The PDK used here is ASAP7 with modified .lib files: the timing, capacitance and power values were changed, while the .lef, .gds and wire RC files are unchanged. All results below are for the modified .lib, and differ from what the original PDK gives.

[src/rtl/vga_timing_gen.sv]
// vga_timing_gen: 640x480@60 raster timing with registered sync/display decodes and a built-in test-pattern source.
module vga_timing_gen #(
  parameter int H_ACTIVE = 640,
  parameter int H_FP     = 16,
  parameter int H_SYNC   = 96,
  parameter int H_BP     = 48,
  parameter int V_ACTIVE = 480,
  parameter int V_FP     = 10,
  parameter int V_SYNC   = 2,
  parameter int V_BP     = 33,
  parameter bit SYNC_POL = 1'b0,
  parameter int CNT_W    = 10
) (
  input  logic             clk,
  input  logic             reset_n,
  input  logic [1:0]       pattern_sel,
  output logic             hsync,
  output logic             vsync,
  output logic             h_display,
  output logic             v_display,
  output logic [CNT_W-1:0] pixel_x,
  output logic [CNT_W-1:0] pixel_y,
  output logic             line_start,
  output logic             frame_start,
  output logic [1:0]       R_out,
  output logic [1:0]       G_out,
  output logic [1:0]       B_out
);
  localparam int H_TOTAL = H_ACTIVE + H_FP + H_SYNC + H_BP;
  localparam int V_TOTAL = V_ACTIVE + V_FP + V_SYNC + V_BP;
  localparam logic [CNT_W-1:0] ONE       = CNT_W'(1);
  localparam logic [CNT_W-1:0] H_LAST    = CNT_W'(H_TOTAL - 1);
  localparam logic [CNT_W-1:0] V_LAST    = CNT_W'(V_TOTAL - 1);
  localparam logic [CNT_W-1:0] H_ACT     = CNT_W'(H_ACTIVE);
  localparam logic [CNT_W-1:0] V_ACT     = CNT_W'(V_ACTIVE);
  localparam logic [CNT_W-1:0] HS_BEG    = CNT_W'(H_ACTIVE + H_FP);
  localparam logic [CNT_W-1:0] HS_END    = CNT_W'(H_ACTIVE + H_FP + H_SYNC);
  localparam logic [CNT_W-1:0] VS_BEG    = CNT_W'(V_ACTIVE + V_FP);
  localparam logic [CNT_W-1:0] VS_END    = CNT_W'(V_ACTIVE + V_FP + V_SYNC);
  localparam logic [CNT_W-1:0] BAR_LAST  = CNT_W'(H_ACTIVE / 8 - 1);
  localparam logic [CNT_W-1:0] BAND_LAST = CNT_W'(V_ACTIVE / 4 - 1);

  logic             run_q, wrap;
  logic [CNT_W-1:0] x_q, x_d, y_q, y_d, bcnt_q, bcnt_d, lcnt_q, lcnt_d;
  logic [2:0]       bar_q, bar_d;
  logic [1:0]       band_q, band_d, pat_q, pat_d, chk;
  logic             hs_q, hs_d, vs_q, vs_d, hd_q, hd_d, vd_q, vd_d, ls_q, ls_d, fs_q, fs_d;
  logic [5:0]       rgb_q, rgb_d;

  // Everything is decoded from the next position so all outputs land on the same edge.
  always_comb begin
    wrap   = x_q == H_LAST;
    x_d    = (!run_q || wrap) ? '0 : x_q + ONE;
    y_d    = !run_q ? '0 : !wrap ? y_q : (y_q == V_LAST) ? '0 : y_q + ONE;
    hd_d   = x_d < H_ACT;
    vd_d   = y_d < V_ACT;
    hs_d   = (x_d >= HS_BEG && x_d < HS_END) ? SYNC_POL : !SYNC_POL;
    vs_d   = (y_d >= VS_BEG && y_d < VS_END) ? SYNC_POL : !SYNC_POL;
    ls_d   = x_d == '0;
    fs_d   = ls_d && y_d == '0;
    bcnt_d = (ls_d || bcnt_q == BAR_LAST) ? '0 : bcnt_q + ONE;
    bar_d  = ls_d ? '0 : (bcnt_q == BAR_LAST) ? bar_q + 3'd1 : bar_q;
    lcnt_d = !ls_d ? lcnt_q : (fs_d || lcnt_q == BAND_LAST) ? '0 : lcnt_q + ONE;
    band_d = !ls_d ? band_q : fs_d ? '0 : (lcnt_q == BAND_LAST) ? band_q + 2'd1 : band_q;
    pat_d  = fs_d ? pattern_sel : pat_q;
    chk    = {2{x_d[5] ^ y_d[5]}};
    rgb_d  = !(hd_d && vd_d) ? '0 :
             (pat_d == 2'd1) ? {{2{bar_d[2]}}, {2{bar_d[1]}}, {2{bar_d[0]}}} :
             (pat_d == 2'd2) ? {3{chk}} :
             (pat_d == 2'd3) ? {3{band_d}} : '0;
  end

  always_ff @(posedge clk or negedge reset_n) begin
    if (!reset_n) begin
      run_q  <= 1'b0;
      x_q    <= '0;
      y_q    <= '0;
      bcnt_q <= '0;
      lcnt_q <= '0;
      bar_q  <= '0;
      band_q <= '0;
      pat_q  <= '0;
      hs_q   <= !SYNC_POL;
      vs_q   <= !SYNC_POL;
      hd_q   <= 1'b0;
      vd_q   <= 1'b0;
      ls_q   <= 1'b0;
      fs_q   <= 1'b0;
      rgb_q  <= '0;
    end else begin
      run_q  <= 1'b1;
      x_q    <= x_d;
      y_q    <= y_d;
      bcnt_q <= bcnt_d;
      lcnt_q <= lcnt_d;
      bar_q  <= bar_d;
      band_q <= band_d;
      pat_q  <= pat_d;
      hs_q   <= hs_d;
      vs_q   <= vs_d;
      hd_q   <= hd_d;
      vd_q   <= vd_d;
      ls_q   <= ls_d;
      fs_q   <= fs_d;
      rgb_q  <= rgb_d;
    end
  end

  assign pixel_x     = x_q;
  assign pixel_y     = y_q;
  assign hsync       = hs_q;
  assign vsync       = vs_q;
  assign h_display   = hd_q;
  assign v_display   = vd_q;
  assign line_start  = ls_q;
  assign frame_start = fs_q;
  assign R_out       = rgb_q[5:4];
  assign G_out       = rgb_q[3:2];
  assign B_out       = rgb_q[1:0];
endmodule

[config.mk]
export PLATFORM = asap7
export DESIGN_NAME = vga_timing_gen
export DESIGN_NICKNAME = d
export VERILOG_FILES = /design/src/rtl/vga_timing_gen.sv
export SDC_FILE = /design/constraint.sdc
export NUM_CORES = 1
export LEC_CHECK = 0
export BC_NLDM_LIB_FILES = /design/modified/asap7sc7p5t_AO_RVT_FF_nldm_211120.lib /design/modified/asap7sc7p5t_INVBUF_RVT_FF_nldm_220122.lib /design/modified/asap7sc7p5t_OA_RVT_FF_nldm_211120.lib /design/modified/asap7sc7p5t_SIMPLE_RVT_FF_nldm_211120.lib /design/modified/asap7sc7p5t_SEQ_RVT_FF_nldm_220123.lib
export BUFFER_PORTS_ARGS = -buffer_cell BUFx2_ASAP7_75t_R
export CELL_PAD_IN_SITES_DETAIL_PLACEMENT = 1
export CELL_PAD_IN_SITES_GLOBAL_PLACEMENT = 1
export CORE_MARGIN = 1
export CORE_UTILIZATION = 35
export CORNER = BC
export CTS_CLUSTER_DIAMETER = 15
export CTS_CLUSTER_SIZE = 25
export DETAILED_ROUTE_END_ITERATION = 7
export PLACE_DENSITY = 0.71
export SYNTH_ARGS = -nofsm -noshare
export SYNTH_HDL_FRONTEND = slang
export SYNTH_SLANG_ARGS = --single-unit
[constraint.sdc]
# times in ps, capacitances in fF
create_clock -name clk -period 240 [get_ports clk]
set_input_delay 48 -clock clk [delete_from_list [all_inputs] [get_ports clk]]
set_output_delay 48 -clock clk [all_outputs]
set_load 5 [all_outputs]
[asap7_excerpts/config.mk]
# From asap7/config.mk (excerpt)
# A value set with ?= is a default, which the design's own settings replace.
export DONT_USE_CELLS          = *x1p*_ASAP7* *xp*_ASAP7*
export DONT_USE_CELLS          += SDF* ICG*
export IO_PLACER_H             ?= M4
export IO_PLACER_V             ?= M5
export MIN_ROUTING_LAYER       ?= M2
export MIN_CLK_ROUTING_LAYER   ?= M4
export MAX_ROUTING_LAYER       ?= M7
[asap7_excerpts/tech.lef]
# From asap7/lef/asap7_tech_1x_201209.lef (excerpt)
LAYER M2
  TYPE ROUTING ;
  DIRECTION HORIZONTAL ;
  WIDTH 0.018 ;
  PITCH 0.045 0.036 ;
END M2
LAYER M3
  TYPE ROUTING ;
  DIRECTION VERTICAL ;
  PITCH 0.036 ;
  WIDTH 0.018 ;
END M3
LAYER M4
  TYPE ROUTING ;
  DIRECTION HORIZONTAL ;
  PITCH 0.048 ;
  WIDTH 0.024 ;
END M4
LAYER M5
  TYPE ROUTING ;
  DIRECTION VERTICAL ;
  PITCH 0.048 ;
  WIDTH 0.024 ;
END M5
LAYER M6
  TYPE ROUTING ;
  DIRECTION HORIZONTAL ;
  PITCH 0.064 ;
  WIDTH 0.032 ;
END M6
LAYER M7
  TYPE ROUTING ;
  DIRECTION VERTICAL ;
  PITCH 0.064 ;
  WIDTH 0.032 ;
  TYPE ROUTING ;
  DIRECTION VERTICAL ;
END M7
# From asap7/lef/asap7sc7p5t_28_R_1x_220121a.lef (excerpt)
SITE asap7sc7p5t
  CLASS CORE ;
  SIZE 0.054 BY 0.270 ;
END asap7sc7p5t
[asap7_excerpts/setRC.tcl]
# From asap7/setRC.tcl (excerpt)
# Resistance in kohm and capacitance in fF, per um of wire. Final timing uses extracted values instead.
set_layer_rc -layer M2 -resistance 4.62311E-02 -capacitance 1.84542E-01
set_layer_rc -layer M3 -resistance 3.63251E-02 -capacitance 1.53955E-01
set_layer_rc -layer M4 -resistance 2.03083E-02 -capacitance 1.89434E-01
set_layer_rc -layer M5 -resistance 1.93005E-02 -capacitance 1.71593E-01
set_layer_rc -layer M6 -resistance 1.18619E-02 -capacitance 1.76146E-01
set_layer_rc -layer M7 -resistance 1.25311E-02 -capacitance 1.47030E-01
set_wire_rc -signal -resistance 3.23151E-02 -capacitance 1.73323E-01
set_wire_rc -clock -resistance 5.13971E-02 -capacitance 1.44549E-01
[asap7_excerpts/modified/cells.lib]
/* modified .lib (not the original values) */
/* Excerpt of the modified library that the flow read. It holds, for a selection of cell families,
   the type with the most instances after synthesis of the first run. It also covers part of the
   worst setup path after layout of the first run. Delay tables are given for some arcs of that
   path, cut to the rows and columns near its slews and loads. Of an arc's conditions, only those
   that set its delay on the path are kept. The other tables are samples, cut to their first index
   points. Units and nominal conditions, the same in each file, are given once. Everything else is
   left out. */
/* /design/modified/asap7sc7p5t_AO_RVT_FF_nldm_211120.lib (modified) */
library (asap7sc7p5t_AO_RVT_FF_nldm_211120) {
  delay_model : table_lookup;
  capacitive_load_unit (1,ff);
  leakage_power_unit : "1pW";
  time_unit : "1ps";
  voltage_unit : "1V";
  nom_voltage : 0.77;
  lu_table_template (delay_template_7x7_x1) {
    variable_1 : input_net_transition;
    variable_2 : total_output_net_capacitance;
  }
  cell (AO21x1_ASAP7_75t_R) {
    area : 0.08748;
    leakage_power () {
      value : 110.72;
    }
    pin (Y) {
      direction : output;
      function : "(A1 * A2) + (B)";
    }
    pin (A1) {
      direction : input;
      capacitance : 0.663409;
    }
    pin (A2) {
      direction : input;
      capacitance : 0.678565;
    }
    pin (B) {
      direction : input;
      capacitance : 0.678875;
    }
  }
  cell (AO32x2_ASAP7_75t_R) {
    area : 0.13122;
    pin (Y) {
      direction : output;
      function : "(A1 * A2 * A3) + (B1 * B2)";
      timing () {
        related_pin : "B1";
        timing_sense : positive_unate;
        timing_type : combinational;
        when : "(A1 * A2 * !A3 * B2)";
        cell_rise (delay_template_7x7_x1) {
          index_1 ("10, 20, 40");
          index_2 ("1.44, 2.88");
          values ( \
            "17.728, 20.1929", \
            "20.0237, 22.4657", \
            "24.0215, 26.5063" \
          );
        }
      }
    }
    pin (A1) {
      direction : input;
      capacitance : 0.601257;
    }
    pin (A2) {
      direction : input;
      capacitance : 0.502412;
    }
    pin (A3) {
      direction : input;
      capacitance : 0.55342;
    }
    pin (B1) {
      direction : input;
      capacitance : 0.521474;
    }
    pin (B2) {
      direction : input;
      capacitance : 0.474685;
    }
  }
}
/* /design/modified/asap7sc7p5t_INVBUF_RVT_FF_nldm_220122.lib (modified) */
library (asap7sc7p5t_INVBUF_RVT_FF_nldm_211120) {
  lu_table_template (delay_template_7x7_x1) {
    variable_1 : input_net_transition;
    variable_2 : total_output_net_capacitance;
  }
  power_lut_template (power_template_7x7_x1) {
    variable_1 : input_transition_time;
    variable_2 : total_output_net_capacitance;
  }
  cell (BUFx2_ASAP7_75t_R) {
    area : 0.0729;
    leakage_power () {
      value : 96.5462;
    }
    pin (Y) {
      direction : output;
      function : "A";
      timing () {
        related_pin : "A";
        timing_sense : positive_unate;
        timing_type : combinational;
        cell_rise (delay_template_7x7_x1) {
          index_1 ("5, 10");
          index_2 ("1.44, 2.88");
          values ( \
            "10.6514, 12.571", \
            "11.9312, 13.846" \
          );
        }
      }
    }
    pin (A) {
      direction : input;
      capacitance : 0.4097;
    }
  }
  cell (INVx1_ASAP7_75t_R) {
    area : 0.04374;
    leakage_power () {
      value : 45.0104;
    }
    pin (Y) {
      direction : output;
      function : "!A";
      timing () {
        related_pin : "A";
        timing_sense : negative_unate;
        timing_type : combinational;
        cell_rise (delay_template_7x7_x1) {
          index_1 ("5, 10");
          index_2 ("0.72, 1.44, 2.88");
          values ( \
            "3.55216, 4.90282, 7.54763", \
            "4.56302, 6.05296, 8.68586" \
          );
        }
      }
      internal_power () {
        related_pin : "A";
        rise_power (power_template_7x7_x1) {
          index_1 ("5, 10");
          index_2 ("0.72, 1.44");
          values ( \
            "0.134258, 0.138273", \
            "0.129267, 0.131684" \
          );
        }
      }
    }
    pin (A) {
      direction : input;
      capacitance : 0.512787;
    }
  }
}
/* /design/modified/asap7sc7p5t_OA_RVT_FF_nldm_211120.lib (modified) */
library (asap7sc7p5t_OA_RVT_FF_nldm_211120) {
  lu_table_template (delay_template_7x7_x1) {
    variable_1 : input_net_transition;
    variable_2 : total_output_net_capacitance;
  }
  cell (OA21x2_ASAP7_75t_R) {
    area : 0.10206;
    pin (Y) {
      direction : output;
      function : "(A1 * B) + (A2 * B)";
      timing () {
        related_pin : "A2";
        timing_sense : positive_unate;
        timing_type : combinational;
        cell_rise (delay_template_7x7_x1) {
          index_1 ("5, 10");
          index_2 ("1.44, 2.88, 5.76");
          values ( \
            "14.91, 17.3986, 21.6822", \
            "16.2607, 18.749, 23.0277" \
          );
        }
      }
    }
    pin (A1) {
      direction : input;
      capacitance : 0.599806;
    }
    pin (A2) {
      direction : input;
      capacitance : 0.629035;
    }
    pin (B) {
      direction : input;
      capacitance : 0.617231;
    }
  }
  cell (OAI21x1_ASAP7_75t_R) {
    area : 0.11664;
    leakage_power () {
      value : 112.637;
    }
    pin (Y) {
      direction : output;
      function : "(!A1 * !A2) + (!B)";
    }
    pin (A1) {
      direction : input;
      capacitance : 1.20203;
    }
    pin (A2) {
      direction : input;
      capacitance : 1.04655;
    }
    pin (B) {
      direction : input;
      capacitance : 1.33752;
    }
  }
}
/* /design/modified/asap7sc7p5t_SIMPLE_RVT_FF_nldm_211120.lib (modified) */
library (asap7sc7p5t_SIMPLE_RVT_FF_nldm_250407) {
  lu_table_template (delay_template_7x7) {
    variable_1 : input_net_transition;
    variable_2 : total_output_net_capacitance;
  }
  power_lut_template (power_template_7x7) {
    variable_1 : input_transition_time;
    variable_2 : total_output_net_capacitance;
  }
  cell (AND3x1_ASAP7_75t_R) {
    area : 0.08748;
    cell_leakage_power : 67.0616;
    leakage_power () {
      value : 67.0616;
    }
    pin (Y) {
      direction : output;
      function : "(A * B * C)";
      internal_power () {
        related_pin : "C";
        rise_power (power_template_7x7) {
          index_1 ("5, 10");
          index_2 ("0.72, 1.44");
          values ( \
            "0.325912, 0.334763", \
            "0.316302, 0.325058" \
          );
        }
      }
    }
    pin (A) {
      direction : input;
      capacitance : 0.54879;
    }
    pin (B) {
      direction : input;
      capacitance : 0.514455;
    }
    pin (C) {
      direction : input;
      capacitance : 0.54215;
    }
  }
  cell (AND5x2_ASAP7_75t_R) {
    area : 0.2916;
    pin (Y) {
      direction : output;
      function : "(A * B * C * D * E)";
      timing () {
        related_pin : "E";
        timing_sense : positive_unate;
        timing_type : combinational;
        cell_rise (delay_template_7x7) {
          index_1 ("5, 10");
          index_2 ("5.76, 11.52");
          values ( \
            "34.4643, 43.1875", \
            "35.2489, 43.9755" \
          );
        }
      }
    }
    pin (A) {
      direction : input;
      capacitance : 0.912769;
    }
    pin (B) {
      direction : input;
      capacitance : 0.872424;
    }
    pin (C) {
      direction : input;
      capacitance : 0.899128;
    }
    pin (D) {
      direction : input;
      capacitance : 0.871156;
    }
    pin (E) {
      direction : input;
      capacitance : 0.861311;
    }
  }
  cell (NAND2x1_ASAP7_75t_R) {
    area : 0.08748;
    cell_leakage_power : 156.999;
    leakage_power () {
      value : 156.999;
    }
    pin (Y) {
      direction : output;
      function : "(!A) + (!B)";
      timing () {
        related_pin : "A";
        timing_sense : negative_unate;
        timing_type : combinational;
        cell_rise (delay_template_7x7) {
          index_1 ("5, 10");
          index_2 ("0.72, 1.44");
          values ( \
            "4.80806, 6.04946", \
            "5.82427, 7.07308" \
          );
        }
      }
    }
    pin (A) {
      direction : input;
      capacitance : 1.13293;
    }
    pin (B) {
      direction : input;
      capacitance : 1.13458;
    }
  }
  cell (NOR3x1_ASAP7_75t_R) {
    area : 0.16038;
    cell_leakage_power : 71.7603;
    leakage_power () {
      value : 71.7603;
    }
    pin (Y) {
      direction : output;
      function : "(!A * !B * !C)";
      timing () {
        related_pin : "C";
        timing_sense : negative_unate;
        timing_type : combinational;
        cell_rise (delay_template_7x7) {
          index_1 ("10, 20, 40");
          index_2 ("1.44, 2.88");
          values ( \
            "9.67264, 12.7922", \
            "11.0787, 14.3666", \
            "12.8921, 16.5439" \
          );
        }
      }
    }
    pin (A) {
      direction : input;
      capacitance : 1.07642;
    }
    pin (B) {
      direction : input;
      capacitance : 1.04737;
    }
    pin (C) {
      direction : input;
      capacitance : 1.0179;
    }
  }
  cell (OR3x1_ASAP7_75t_R) {
    area : 0.08748;
    cell_leakage_power : 163.815;
    leakage_power () {
      value : 163.815;
    }
    pin (Y) {
      direction : output;
      function : "(A) + (B) + (C)";
    }
    pin (A) {
      direction : input;
      capacitance : 0.509882;
    }
    pin (B) {
      direction : input;
      capacitance : 0.478286;
    }
    pin (C) {
      direction : input;
      capacitance : 0.504089;
    }
  }
  cell (OR5x1_ASAP7_75t_R) {
    area : 0.11664;
    pin (Y) {
      direction : output;
      function : "(A) + (B) + (C) + (D) + (E)";
      timing () {
        related_pin : "D";
        timing_sense : positive_unate;
        timing_type : combinational;
        cell_fall (delay_template_7x7) {
          index_1 ("5, 10, 20");
          index_2 ("2.88, 5.76");
          values ( \
            "33.0516, 40.1867", \
            "33.8261, 40.9692", \
            "35.2124, 42.3567" \
          );
        }
      }
    }
    pin (A) {
      direction : input;
      capacitance : 0.442525;
    }
    pin (B) {
      direction : input;
      capacitance : 0.407533;
    }
    pin (C) {
      direction : input;
      capacitance : 0.40597;
    }
    pin (D) {
      direction : input;
      capacitance : 0.406286;
    }
    pin (E) {
      direction : input;
      capacitance : 0.438086;
    }
  }
  cell (TIEHIx1_ASAP7_75t_R) {
    area : 0.04374;
    cell_leakage_power : 1.6605;
    leakage_power () {
      value : 1.6605;
    }
    pin (H) {
      direction : output;
      function : "1";
    }
  }
  cell (XNOR2x2_ASAP7_75t_R) {
    area : 0.16038;
    cell_leakage_power : 270.139;
    leakage_power () {
      value : 270.139;
    }
    pin (Y) {
      direction : output;
      function : "(A * B) + (!A * !B)";
      timing () {
        related_pin : "A";
        timing_sense : non_unate;
        timing_type : combinational;
        cell_rise (delay_template_7x7) {
          index_1 ("5, 10");
          index_2 ("1.44, 2.88");
          values ( \
            "12.4412, 13.8016", \
            "13.1344, 14.4981" \
          );
        }
      }
    }
    pin (A) {
      direction : input;
      capacitance : 0.898259;
    }
    pin (B) {
      direction : input;
      capacitance : 0.841902;
    }
  }
}
/* /design/modified/asap7sc7p5t_SEQ_RVT_FF_nldm_220123.lib (modified) */
library (asap7sc7p5t_SEQ_RVT_FF_nldm_220123) {
  lu_table_template (delay_template_7x7) {
    variable_1 : input_net_transition;
    variable_2 : total_output_net_capacitance;
  }
  power_lut_template (passive_power_template_7x1) {
    variable_1 : input_transition_time;
  }
  cell (DFFASRHQNx1_ASAP7_75t_R) {
    area : 0.37908;
    leakage_power () {
      value : 333.674;
    }
    pin (QN) {
      direction : output;
      function : "IQN";
      timing () {
        related_pin : "CLK";
        timing_sense : non_unate;
        timing_type : rising_edge;
        cell_fall (delay_template_7x7) {
          index_1 ("5, 10, 20");
          index_2 ("0.72, 1.44");
          values ( \
            "27.3918, 30.3305", \
            "28.541, 31.4834", \
            "30.6426, 33.5804" \
          );
        }
      }
    }
    pin (CLK) {
      direction : input;
      capacitance : 0.362269;
      internal_power () {
        when : "(!D * !RESETN * !SETN * !QN)";
        rise_power (passive_power_template_7x1) {
          index_1 ("5, 10");
          values ( \
            "0.38802, 0.382406" \
          );
        }
      }
    }
    pin (D) {
      direction : input;
      capacitance : 0.448869;
    }
    pin (RESETN) {
      direction : input;
      capacitance : 0.578094;
    }
    pin (SETN) {
      direction : input;
      capacitance : 0.838411;
    }
    ff (IQN,IQNN) {
      clear : "!SETN";
      clocked_on : "CLK";
      next_state : "!D";
      preset : "!RESETN";
    }
  }
}
The following results are with the modified .lib, not the original.
; ---- Word level (Yosys, flattened, before mapping)
; Index checks and enable logic that the tools add are counted.
[totals]
inputBits = 4
regBits = 60
out_inout_bits = 32
wordCells = 63
[classes]
n_addsub = 6
n_lt_le_gt_ge = 6
bitwise_logic = 1
n_mux = 18
n_eq_ne = 7
reduce_logical = 10
[op_table]
columns = cell, count
row1 = two-way mux 10 bit, 6
row2 = adder 10 x 1 -> 10 bit (second input constant), 4
row3 = two-way mux 6 bit, 4
row4 = == test 10 bit (second input constant), 2
row5 = == test 10 x 7 -> 1 bit (second input constant), 2
row6 = logical NOT 10 bit, 2
row7 = < comparator 10 bit (second input constant), 2
row8 = < comparator 10 x 9 -> 1 bit (second input constant), 2
row9 = greater-or-equal comparator 10 bit (second input constant), 1
row10 = greater-or-equal comparator 10 x 9 -> 1 bit (second input constant), 1
row11 = two-way mux 2 bit, 4
row12 = two-way mux 3 bit, 2
row13 = == test 2 bit (second input constant), 2
row14 = logical AND 1 bit, 4
row15 = adder 3 x 1 -> 3 bit (second input constant), 1
row16 = logical OR 1 bit, 3
row17 = adder 2 x 1 -> 2 bit (second input constant), 1
row18 = == test 2 x 1 -> 1 bit (second input constant), 1
row19 = two-way mux 1 bit, 2
row20 = logical NOT 1 bit, 1
row21 = XOR 1 bit, 1

; ---- Logic depth before layout (Yosys ltp)
; Gate-level depths: netlist of the first run.
[depth]
ltp_word = 12
depth_mapped = 12
mapped_depth_nobuf = 9

; ---- Worst setup path before layout of the first run
; Ideal clock, no wire load.
[synth_timing]
kind = reg-to-reg
startpoint = register x_q[0], in the netlist pixel_x[0]
endpoint = register rgb_q[0]
path_slack_ps = -2.3
n_path_buf = 2
required_ps = 229.0
setup_ps = 11.0
period_less_slack_ps = 242.3
path_stages_with_launch = 12
arrival_ps = 231.3
path_cell_list = DFFASRHQNx1 -> OR5x1 -> OR4x1 -> BUFx4f -> AND3x1 -> BUFx6f -> INVx5 -> OA21x2 -> AND5x2 -> AND4x1 -> OA21x2 -> AO32x2
[synth_between]
elab_chain_cells = 11
elab_cells_between_ends = 24
classes_between = add/sub: 1 / order compare: 2 / eq/ne: 4 / mux: 11 / bitwise: 1 / reduce/logical: 5
[synth_lines]
columns = item, line
row1 = from (decl), 44  ; logic [CNT_W-1:0] x_q, x_d, y_q, y_d, bcnt_q, bcnt_d, lcnt_q, lcnt_d;
row2 = from (signal assigned), 76  ; x_q <= '0;
row3 = from (signal assigned), 92  ; x_q <= x_d;
row4 = branches (longest 2 deep; another with adder 10 x 1 -> 10 bit), --
row5 = two-way mux 10 bit (*), 53  ; x_d = (!run_q || wrap) ? '0 : x_q + ONE;
row6 = logical NOT 10 bit (*), 59  ; ls_d = x_d == '0;
row7 = net ls_d, 47  ; logic hs_q, hs_d, vs_q, vs_d, hd_q, hd_d, vd_q, vd_d, ls_q, ls_d, fs_q, fs_d;
row8 = logical AND 1 bit, 60  ; fs_d = ls_d && y_d == '0;
row9 = two-way mux 2 bit (on tied branches), "65, 64"
row10 = == test 2 bit or two-way mux 2 bit (tied branches), "70, 64"
row11 = two-way mux 6 bit, 70  ; (pat_d == 2'd3) ? {3{band_d}} : '0;
row12 = two-way mux 6 bit, 69  ; (pat_d == 2'd2) ? {3{chk}} :
row13 = two-way mux 6 bit (*), 68  ; (pat_d == 2'd1) ? {{2{bar_d[2]}}, {2{bar_d[1]}}, {2{bar_d[0]}}} :
row14 = two-way mux 6 bit (*), 67  ; rgb_d = !(hd_d && vd_d) ? '0 :
row15 = net rgb_d[0], 48  ; logic [5:0] rgb_q, rgb_d;
row16 = to (signal assigned), 105  ; rgb_q <= rgb_d;
row17 = to (decl), 48
; Mark *: on every way through the listed nets, which the timed path passes.
; A chain may end at the register's enable or synchronous reset.

; ---- Worst setup path in the final report of the first run
[layout_timing]
startpoint = register x_q[4], in the netlist pixel_x[4]
endpoint = register rgb_q[5]
[layout_between]
elab_chain_cells = 11
elab_cells_between_ends = 24
classes_between = add/sub: 1 / order compare: 2 / eq/ne: 4 / mux: 11 / bitwise: 1 / reduce/logical: 5
[layout_lines]
columns = item, line
row1 = branches (longest 10 deep; another with adder 10 x 1 -> 10 bit), --
row2 = two-way mux 6 bit (*), 67
row3 = net rgb_d[5], 48
; Marks and branches as above.

; ---- Cells and area after synthesis of the first run, for the excerpt's cell types
[synth_cells_by_type]
columns = cell, count, total_area_um2
row1 = DFFASRHQNx1, 60, 22.745
row2 = INVx1, 52, 2.274
row3 = AND3x1, 28, 2.449
row4 = OR3x1, 23, 2.012
row5 = NAND2x1, 19, 1.662
row6 = OAI21x1, 11, 1.283
row7 = AO21x1, 10, 0.875
row8 = BUFx2, 10, 0.729
row9 = OR5x1, 9, 1.050
row10 = XNOR2x2, 8, 1.283
row11 = NOR3x1, 6, 0.962
row12 = OA21x2, 6, 0.612
row13 = AO32x2, 3, 0.394
row14 = AND5x2, 1, 0.292
row15 = TIEHIx1, 1, 0.044
row16 = types not in the excerpt (18), 75, 8.063
row17 = total, 322, 46.729

; ---- Slew, load and delay along the final worst setup path of the first run
; Loads are pin plus wire capacitance. Wire resistance can move a delay away from a plain table lookup.
[layout_path_start]
kind = reg-to-reg
launch_clock_arrival_ps = 34.7
[layout_arcs]
columns = cell, arc, edges, wire_delay_in_ps, input_slew_ps, fanout, load_cap_fF, arc_delay_ps
row1 = DFFASRHQNx1, CLK->QN, rise->fall, 0.0, 10.7, 2, 1.24, 30.8
row2 = OR5x1, D->Y, fall->fall, 0.1, 13.3, 8, 4.73, 38.5
row3 = OR5x2, B->Y, fall->fall, 0.7, 28.4, 6, 5.45, 39.9
row4 = NOR3x1, C->Y, fall->rise, 1.5, 22.7, 3, 2.65, 14.0
row5 = OR3x1, B->Y, rise->rise, 0.4, 18.4, 1, 0.97, 12.1
row6 = AND5x2, E->Y, rise->rise, 0.1, 7.1, 4, 3.22, 30.9
row7 = AND4x1, D->Y, rise->rise, 0.2, 16.5, 1, 0.67, 21.7
row8 = OA21x2, A2->Y, rise->rise, 0.0, 9.6, 6, 3.67, 19.7
row9 = AO32x2, B1->Y, rise->rise, 0.4, 15.2, 1, 0.73, 17.7
[layout_capture]
arrival_ps = 263.3
required_ps = 264.9
path_slack_ps = 1.5

The following results are with the modified .lib, not the original.
==> results.ini, run 1 <==
[synthesis]
synth-seq-cells=60
synth.avg_cell_area_um2=0.145
yosysSeqAreaShare_pct=48.7
ys.flop_type=DFFASRHQNx1
synthCells=322
synthesis.area_um2=46.7
ys_warn_count=1
synth.distinct_cells=33
synthArstFlopShare_pct=100

[place]
place_ws_ps=1.89
place.gp.congestion=0.511
place_inst=508
place_area_um2=55.1
hpwlAfterDp_um=711
numPortBuffers=35

[layout]
regArea_um2=22.7
drive_gt1_share_pct=31.1
fill_cells=838
final_nets=439
fin_cells=524
stdcell_area_um2=56.8
diodes=0
multi_input_area_um2=20.3
syn2layout_area_growth_pct=21.7
finish.utilization_pct=43.6

[power_and_ir_drop]
irDropWorstVdd_mv=3.17
clkPwrFrac_pct=46.0
seqPwrFrac_pct=45.0
p_sw_mw=0.151
swShare_pct=24.4
p_int_mw=0.467
power_mw=0.617
power_density_mw_per_mm2=10900
comb_power_share_pct=9.0
power_leakage_nw=43.6

[sta]
slew_violations=0
whs_ps=25.4
worst_pin_slew_ps=94.5
fin_crit_sh_pct=99.4
max-slew-margin-rel_pct=70.5
setup_viol=0
layout_setup_ws_ps=1.52
setup_tns_ps=0
finalCriticalPeriod_ps=238
rsz0062_at_grt=yes
clock.fmax_ghz=4.19
clock_skew_ps=2.16
report.final.hold_viol_count=0

[clock_tree]
clk_latency_ps=36
path_clk_slew_ps=11
htreeDepth=3
postCtsSetupRepairBufs=0
cts_tree=done
clkSinkCount=60
cts_buffer_depth=2
cts-root-buf=BUFx4
cts_made_buffers=9

[floorplanning]
die-area_um2=184
core_um2=130
start_util_pct=35.8
die_x_um=13.6
fp.dieH_um=13.6
ios=36
rows=42

[worst_setup_path]
critical_path_class=flop to flop
critical_path.endpoint_type=flop
cp.arrival_ps=263
worst_ep_required_time_ps=265
cp_max_fo=8
start_kind=flop

[global_route]
grt_max_degree=40
grt_util_all_layers_pct=6.77
overflow=0
grt_pass1_wl_um=1560
grt_pass1_vias=3231

[routing]
drc=0
wl_per_cell_um=1.79
dr_total_vias=3295
drt_iter0_markers=74
first_pass_iters=2
wl_um=939
drt-vias-per-instance=6.29
antenna_left=0

[run_status]
status=complete, no violations

[min_path]
hold_class=input port to async pin

[run]
drv_cap=0

[cells in the final DEF (no fill, tap or decap)]
cell / netlist / layout
NOR2x1: 4 / 4
INVx1: 52 / 52
OA21x2: 6 / 6
AOI21x1: 2 / 2
XNOR2x2: 8 / 8
OR3x1: 23 / 23
NOR3x1: 6 / 6
INVx3: 0 / 1
OAI21x1: 11 / 11
XOR2x2: 5 / 5
AND5x1: 3 / 3
OR2x2: 12 / 12
NAND2x1: 19 / 19
AND3x2: 1 / 2
AO31x2: 2 / 2
AND4x1: 4 / 4
AO21x1: 10 / 10
BUFx4: 0 / 9
INVx2: 0 / 2
OR4x1: 9 / 9
OA211x2: 4 / 4
AO32x1: 3 / 3
TIEHIx1: 1 / 61
AND2x2: 17 / 17
BUFx4f: 1 / 2
NAND3x1: 1 / 1
AND2x4: 2 / 2
BUFx3: 3 / 21
AND5x2: 1 / 1
INVx5: 1 / 1
BUFx2: 10 / 36
AND3x1: 28 / 27
OR5x1: 9 / 8
BUFx16f: 0 / 1
BUFx6f: 1 / 1
OR5x2: 0 / 1
DFFASRHQNx1: 60 / 60
AO32x2: 3 / 3
[cell usage after synthesis (all sizes together) (9+ instances only)]
cell type | number | area share [%]
DFFASRHQN | 60 | 49
INV | 53 | 5.1
AND3 | 29 | 5.5
OR3 | 23 | 4.3
AND2 | 19 | 3.8
NAND2 | 19 | 3.6
BUF | 15 | 2.7
OR2 | 12 | 2.2
OAI21 | 11 | 2.7
AO21 | 10 | 1.9
OR4 | 9 | 2.0
OR5 | 9 | 2.2
[cell type report]
| type | instances | share of cell area, % |
|---|---|---|
| sequential | 60 | 40.0 |
| multi-input combinational | 193 | 35.8 |
| tie | 61 | 4.69 |
| inverter | 53 | 4.18 |
| clock buffer | 13 | 2.72 |
| tap | 84 | 4.31 |
| timing repair buffer | 57 | 7.98 |
| clock inverter | 3 | 0.333 |
[cells by family (layout without fill, tap and decap cells)]
family	after synthesis	in the layout	synth area share [%]
flops	60	60	48.7
compound gates	41	41	10.0
buf+inv	68	126	7.77
other cells	1	61	0.0936
simple gates	139	139	29.0
xor+xnor	13	13	4.46
[state kept, by name, summed over array words and instances, names as in the netlist, 2 cells and up]
signal / cells
bcnt_q: 10
lcnt_q: 10
pixel_x: 10
pixel_y: 10
rgb_q: 6
bar_q: 3
band_q: 2
pat_q: 2
[path summary, 6_finish.rpt]
check	startpoint	endpoint	slack, ps	depth (start not counted)
min	reset_n	lcnt_q[2]	25	1
max	pixel_x[4]	rgb_q[5]	2	8
max reg2reg	pixel_x[4]	rgb_q[5]	2	8
min in group clk	pattern_sel[0]	pat_q[0]	29	2
min reg2reg	pat_q[1]	pat_q[1]	37	1
max in group asynchronous	reset_n	rgb_q[3]	164	2
[power groups by stage]
stage	clock (mW)	sequential, mW	combinational, mW
global placement	0	0.284	0.0543
finish	0.284	0.278	0.0554
floorplan	0	0.284	0.0381
detailed placement	0	0.284	0.0549
CTS	0.288	0.278	0.0552
global route	0.303	0.278	0.0594
[critical path, cell delays in order, from the launching register on]
cell,delay (ps)
DFFASRHQNx1,31
OR5x1,38
OR5x2,40
NOR3x1,14
OR3x1,12
AND5x2,31
AND4x1,22
OA21x2,20
AO32x2,18
[layer usage]
layer  GRT usage (%)  up-vias  routed length [µm]
M2              15.3     1899                 375
M6                 0        0                   0
M5              2.35        0                  22
M4              2.16       26                  57
M7                 0        -                   0
M3              13.4      122                 482
M1                 -     1248                   -
[timing repair]
item,CTS,global route
hold buffers,0,0
gates cloned,0,0
setup endpoints to repair,1,10
pin swaps,1,1
resized for setup,0,2
No activity file was read; power rests on OpenSTA's default activity.
==> inputs of run 2 (changes only) <==
- CORE_MARGIN: 1 -> 3
- CORE_UTILIZATION: 35 -> 43
- PLACE_DENSITY: 0.71 -> 0.83
- RECOVER_POWER: not set -> 50
The following results are with the modified .lib, not the original.
==> run 2 against run 1 <==
Compared with the run above:
- the run now ends with setup timing unresolved
- largest power group is now sequential cells
- register-to-register slack worse by 5 ps
- via count is 1.7% higher
- total power is 6.9% lower
- cell count is 0.57% higher
- clock power is 16% lower
- clock skew is 0.91 ps higher
- combinational power is 5.2% higher
- worst setup slack worse by 4.7 ps
- wire length is 7.5% higher
==> results.ini, run 2 (synthesis results as in run 1) <==
[floorplanning]
core_um2=104  ; was 130 µm²
rows=37  ; was 42
die-area_um2=270  ; was 184 µm²
ios=36  ; unchanged
start_util_pct=45.1  ; was 35.8%
die_x_um=16.4  ; was 13.6 µm
fp.dieH_um=16.4  ; was 13.6 µm

[routing]
wl_um=1010  ; was 939 µm
drt_iter0_markers=79  ; was 74
dr_total_vias=3351  ; was 3,295
wl_per_cell_um=1.91  ; was 1.79 µm
first_pass_iters=4  ; was 2
antenna_left=0  ; unchanged
drt-vias-per-instance=6.36  ; was 6.29
drc=0  ; unchanged

[sta]
clock.fmax_ghz=4.11  ; was 4.19 GHz
max-slew-margin-rel_pct=69.1  ; was 70.5%
finalCriticalPeriod_ps=243  ; was 238 ps
report.final.hold_viol_count=0  ; unchanged
worst_pin_slew_ps=98.8  ; was 94.5 ps
slew_violations=0  ; unchanged
setup_viol=5  ; was 0
fin_crit_sh_pct=101  ; was 99.4%
rsz0062_at_grt=yes  ; unchanged
setup_tns_ps=-9.54  ; was 0 ps
clock_skew_ps=3.07  ; was 2.16 ps
layout_setup_ws_ps=-3.19  ; was 1.52 ps

[run_status]
status=finished, violations left  ; was complete, no violations
violations=setup timing

[power_and_ir_drop]
power_density_mw_per_mm2=9900  ; was 10,900 mW/mm²
power_leakage_nw=45.6  ; was 43.6 nW
p_int_mw=0.424  ; was 0.467 mW
irDropWorstVdd_mv=3.43  ; was 3.17 mV
seqPwrFrac_pct=48.2  ; was 45.0%
p_sw_mw=0.151  ; about the same
clkPwrFrac_pct=41.7  ; was 46.0%
comb_power_share_pct=10.1  ; was 9.0%
swShare_pct=26.2  ; was 24.4%

[global_route]
grt_max_degree=48  ; was 40
grt_util_all_layers_pct=4.59  ; was 6.77%
grt_pass1_vias=3181  ; was 3,231
grt_pass1_wl_um=1600  ; was 1560 µm
overflow=0  ; unchanged

[worst_setup_path]
cp.arrival_ps=273  ; was 263 ps
critical_path_class=flop to flop  ; unchanged
start_kind=flop  ; unchanged
worst-r2r-cell-count=11  ; was 8
cp_max_fo=6  ; was 8
worst_ep_required_time_ps=270  ; was 265 ps
critical_path.endpoint_type=flop  ; unchanged

[clock_tree]
clk_latency_ps=34  ; was 36 ps
cts_made_buffers=9  ; unchanged
cts_tree=done  ; unchanged
cts-root-buf=BUFx2  ; was BUFx4
htreeDepth=3  ; unchanged
path_clk_slew_ps=17  ; was 11 ps
cts_buffer_depth=2  ; unchanged
postCtsHoldBufs=0  ; unchanged
clkSinkCount=60  ; unchanged

[layout]
drive_gt1_share_pct=33.6  ; was 31.1%
finish.utilization_pct=56.0  ; was 43.6%
final_nets=452  ; was 439
final_cell_mix=TIEHIx1 (61), DFFASRHQNx1 (60), INVx1 (52)  ; unchanged
diodes=0  ; unchanged
layout_commonest_cell=TIEHIx1  ; unchanged
syn2layout_area_growth_pct=24.2  ; was 21.7%

[place]
hpwlAfterDp_um=788  ; was 711 µm
numPortBuffers=35  ; unchanged
place.gp.congestion=0.537  ; was 0.511

[run]
drv_cap=0  ; unchanged

[min_path]
min_path_cells=2
hold_class=input port to flop  ; was input port to async pin

==> run 2: cell count changes in the layout (fill, tap and decap cells not counted), sizes merged <==
cell / previous run / this run
BUF: 70 / 83
==> run 2: final cells by class <==
class / count / area [µm²]
clock buffer: 13 / 1.28
multi-input combinational: 193 / 20.8
sequential: 60 / 22.7
timing repair buffer: 70 / 5.86
inverter: 53 / 2.38
clock inverter: 3 / 0.190
tie: 61 / 2.67
tap: 74 / 2.16
fill: 747 / 45.5
==> run 2: power by group through the flow <==
| stage | clock network (mW) | logic (mW) | registers (mW) |
|---|---|---|---|
| final | 0.239 | 0.0583 | 0.277 |
| after global routing | 0.254 | 0.0623 | 0.277 |
| after CTS | 0.242 | 0.0572 | 0.277 |
| after detailed placement | 0 | 0.0556 | 0.284 |
| after global placement | 0 | 0.0548 | 0.284 |
| after floorplan | 0 | 0.0381 | 0.284 |
==> run 2: repair_timing <==
action / in CTS / in global routing
pin swaps: 9 / 9
resized for setup: 6 / 0
endpoints found under the setup margin: 7 / 14
endpoints found under the hold margin: 0 / 0
setup buffers: 4 / 5
==> run 2: stage by stage <==
| stage | std cells | power (mW) | area, µm² | hold WS, ps | worst slack [ps] |
|---|---|---|---|---|---|
| 2_1_floorplan | 382 | 0.322 | 49.4 | 28.7 | 0.252 |
| 3_3_place_gp | 502 | 0.338 | 55.1 | 35.9 | 2.98 |
| 3_5_place_dp | 502 | 0.340 | 55.1 | 35.9 | -2.23 |
| 4_1_cts | 522 | 0.576 | 57.6 | 28.9 | -3.62 |
| 5_1_grt | 527 | 0.593 | 58.0 | 27.5 | -9.67 |
| 6_report | 527 | 0.575 | 58.0 | 30.9 | -3.19 |
==> run 2: worst max-delay path, cell delays in order, from the launching register on <==
cell         delay (ps)
DFFASRHQNx1          32
OR5x1                33
BUFx3                14
OR5x1                28
BUFx6f               15
BUFx6f               10
XNOR2x2              11
AND2x4               13
OR3x1                18
OA211x2              22
OA21x2               21
AO32x2               21
==> run 2: per-layer routing <==
metal / vias up / global-route usage [%] / wire [µm]
M7: - / 0 / 0
M3: 163 / 9.20 / 505
M5: 0 / 1.26 / 26
M1: 1271 / - / -
M6: 0 / 0 / 0
M2: 1892 / 9.23 / 359
M4: 25 / 2.68 / 118
==> run 2: worst paths after layout <==
kind                           startpoint         to  slack (ps)
min in group asynchronous         reset_n  bcnt_q[3]          32
hold reg to reg                  pat_q[1]   pat_q[1]          37
setup / recovery               pixel_x[4]   rgb_q[2]          -3
setup reg to reg               pixel_x[4]   rgb_q[2]          -3
hold / removal             pattern_sel[0]   pat_q[0]          31
max in group asynchronous         reset_n   pat_q[0]         154
==> inputs of run 3 (changes only) <==
- CORE_UTILIZATION: 43 -> 30
- PLACE_DENSITY: 0.83 -> 0.64
- RECOVER_POWER: 50 -> 100
The following results are with the modified .lib, not the original.
==> run 3 against run 2 <==
Compared with the run above:
- the flow now finishes without violations
- count of clock-buffer cells in the layout is 2 lower
- total power down 1.1%
- cell count increased by 1.7%
- utilization shrank 18 points
- largest power group unchanged
==> results.ini, run 3 (synthesis results as in run 1) <==
[routing]
first_pass_iters=3  ; was 4
drt-vias-per-instance=6.10  ; was 6.36
antenna_left=0  ; unchanged
drt_iter0_markers=43  ; was 79
drc=0  ; unchanged
wl_per_cell_um=1.91  ; about the same
wl_um=1030  ; was 1010 µm
dr_total_vias=3270  ; was 3,351

[sta]
clock.fmax_ghz=4.29  ; was 4.11 GHz
report.final.hold_viol_count=0  ; unchanged
finalCriticalPeriod_ps=233  ; was 243 ps
fin_crit_sh_pct=97.2  ; was 101%
setup_tns_ps=0  ; was -9.54 ps
rsz0062_at_grt=no  ; was yes
whs_ps=28.6  ; was 30.9 ps
slew_violations=0  ; unchanged
max-slew-margin-rel_pct=70.3  ; was 69.1%
worst_pin_slew_ps=95.1  ; was 98.8 ps
setup_viol=0  ; was 5
clock_skew_ps=1.92  ; was 3.07 ps

[layout]
regArea_um2=22.7  ; unchanged
fill_cells=927  ; was 747
diodes=0  ; unchanged
multi_input_area_um2=20.6  ; was 20.8 µm²
final_nets=445  ; was 452
layout_commonest_cell=TIEHIx1  ; unchanged
final_cell_mix=TIEHIx1 (61), DFFASRHQNx1 (60), BUFx2 (58)  ; was TIEHIx1 (61), DFFASRHQNx1 (60), INVx1 (52)
drive_gt1_share_pct=32.5  ; was 33.6%
stdcell_area_um2=57.2  ; was 58.0 µm²
syn2layout_area_growth_pct=22.5  ; was 24.2%

[global_route]
overflow=0  ; unchanged
grt_util_all_layers_pct=3.75  ; was 4.59%
grt_max_degree=41  ; was 48
grt_pass1_vias=3229  ; was 3,181
grt_pass1_wl_um=1650  ; was 1600 µm

[worst_setup_path]
critical_path_class=flop to flop  ; unchanged
crit_family=simple AND/OR/NAND/NOR gates  ; unchanged
crit_chain=OR5x1, OR5x1, BUFx6f, NOR3x2, OR3x1, AND5x2, AND4x1, OA21x2, AO32x2  ; was OR5x1, BUFx3, OR5x1, BUFx6f, BUFx6f, XNOR2x2, AND2x4, OR3x1, OA211x2, OA21x2, AO32x2
cp_max_fo=8  ; was 6
worst_ep_required_time_ps=265  ; was 270 ps
cpMaxStageDelayCell=OR5x1  ; unchanged
cpPeakStageDelay_ps=38  ; was 33 ps
cpMostUsedCell=OR5x1
cp.arrival_ps=259  ; was 273 ps
critPathBufInv=1  ; was 3
critical_path.endpoint_type=flop  ; unchanged
start_kind=flop  ; unchanged

[place]
numPortBuffers=35  ; unchanged
hpwlAfterDp_um=810  ; was 788 µm
place_area_um2=55.6  ; was 55.1 µm²
place.gp.congestion=0.514  ; was 0.537

[clock_tree]
path_clk_slew_ps=11  ; was 17 ps
cts_made_buffers=9  ; unchanged
clkSinkCount=60  ; unchanged
htreeDepth=3  ; unchanged
cts_tree=done  ; unchanged
clk_latency_ps=36  ; was 34 ps
cts-root-buf=BUFx4  ; was BUFx2
cts_buffer_depth=2  ; unchanged

[floorplanning]
fp.dieH_um=18.5  ; was 16.4 µm
die_x_um=18.5  ; was 16.4 µm
rows=45  ; was 37
die-area_um2=342  ; was 270 µm²
core_um2=151  ; was 104 µm²
start_util_pct=31.0  ; was 45.1%
ios=36  ; unchanged

[power_and_ir_drop]
power_leakage_nw=43.0  ; was 45.6 nW
power_density_mw_per_mm2=9930  ; was 9900 mW/mm²
irDropWorstVdd_mv=2.07  ; was 3.43 mV

[run]
drv_cap=0  ; unchanged

[min_path]
hold_class=input port to flop  ; unchanged

[run_status]
status=complete, no violations  ; was finished, violations left

[run 3: routing by layer]
| layer | up-vias | global-route usage [%] | share of wire (%) | wire (µm) |
|---|---|---|---|---|
| M3 | 127 | 7.52 | 50 | 512 |
| M4 | 29 | 2.57 | 11 | 109 |
| M2 | 1856 | 7.38 | 37 | 379 |
| M7 | - | 0 | 0 | 0 |
| M5 | 0 | 0.828 | 2.3 | 24 |
| M1 | 1258 | - | - | - |
| M6 | 0 | 0 | 0 | 0 |
[run 3: timing repair]
| action | in CTS | in global routing |
|---|---|---|
| resized for setup | 0 | 5 |
| setup endpoints to repair | 0 | 6 |
| setup buffers | 0 | 1 |
| hold buffers | 0 | 0 |
[run 3: final cells by class]
cell class,count,share of cell area [%]
Clock inverter,5,0.561
Timing Repair Buffer,63,8.28
Inverter,53,4.15
Clock buffer,11,1.94
Tap cell,90,4.59
Sequential cell,60,39.7
Multi-Input combinational cell,193,36.1
Tie cell,61,4.66
[run 3: report_power, final]
part	internal (mW)	switching (mW)
Combinational	0.0217	0.0341
Clock	0.123	0.111
Sequential	0.273	0.00530
Total	0.417	0.151
[run 3: final timing paths]
path,from,end,slack [ps],cells past startpoint
worst min-delay path,pattern_sel[0],pat_q[0],29,2
worst max-delay path,pixel_x[1],rgb_q[2],7,9
worst max register to register,pixel_x[1],rgb_q[2],7,9
worst min register to register,pat_q[1],pat_q[1],37,1
max in group asynchronous,reset_n,lcnt_q[2],158,2
min in group asynchronous,reset_n,bcnt_q[2],29,1
[run 3: worst reg2reg max path: cells and delay by family (launching register included)]
family | cells | stage delay [ps]
buffers and inverters | 1 | 14
AND/OR/NAND/NOR | 6 | 140
flip-flops | 1 | 31
AO/OA/AOI/OAI | 2 | 38
[run 3: stage by stage]
step	utilization, %	setup slack (ps)	total power, mW	std cells
finish	37.9	6.68	0.568	536
global route	37.9	0.642	0.594	536
CTS	37.8	2.44	0.576	535
detailed placement	36.9	4.27	0.341	519
global placement	36.9	6.35	0.340	519
floorplan	-	0.252	0.322	382
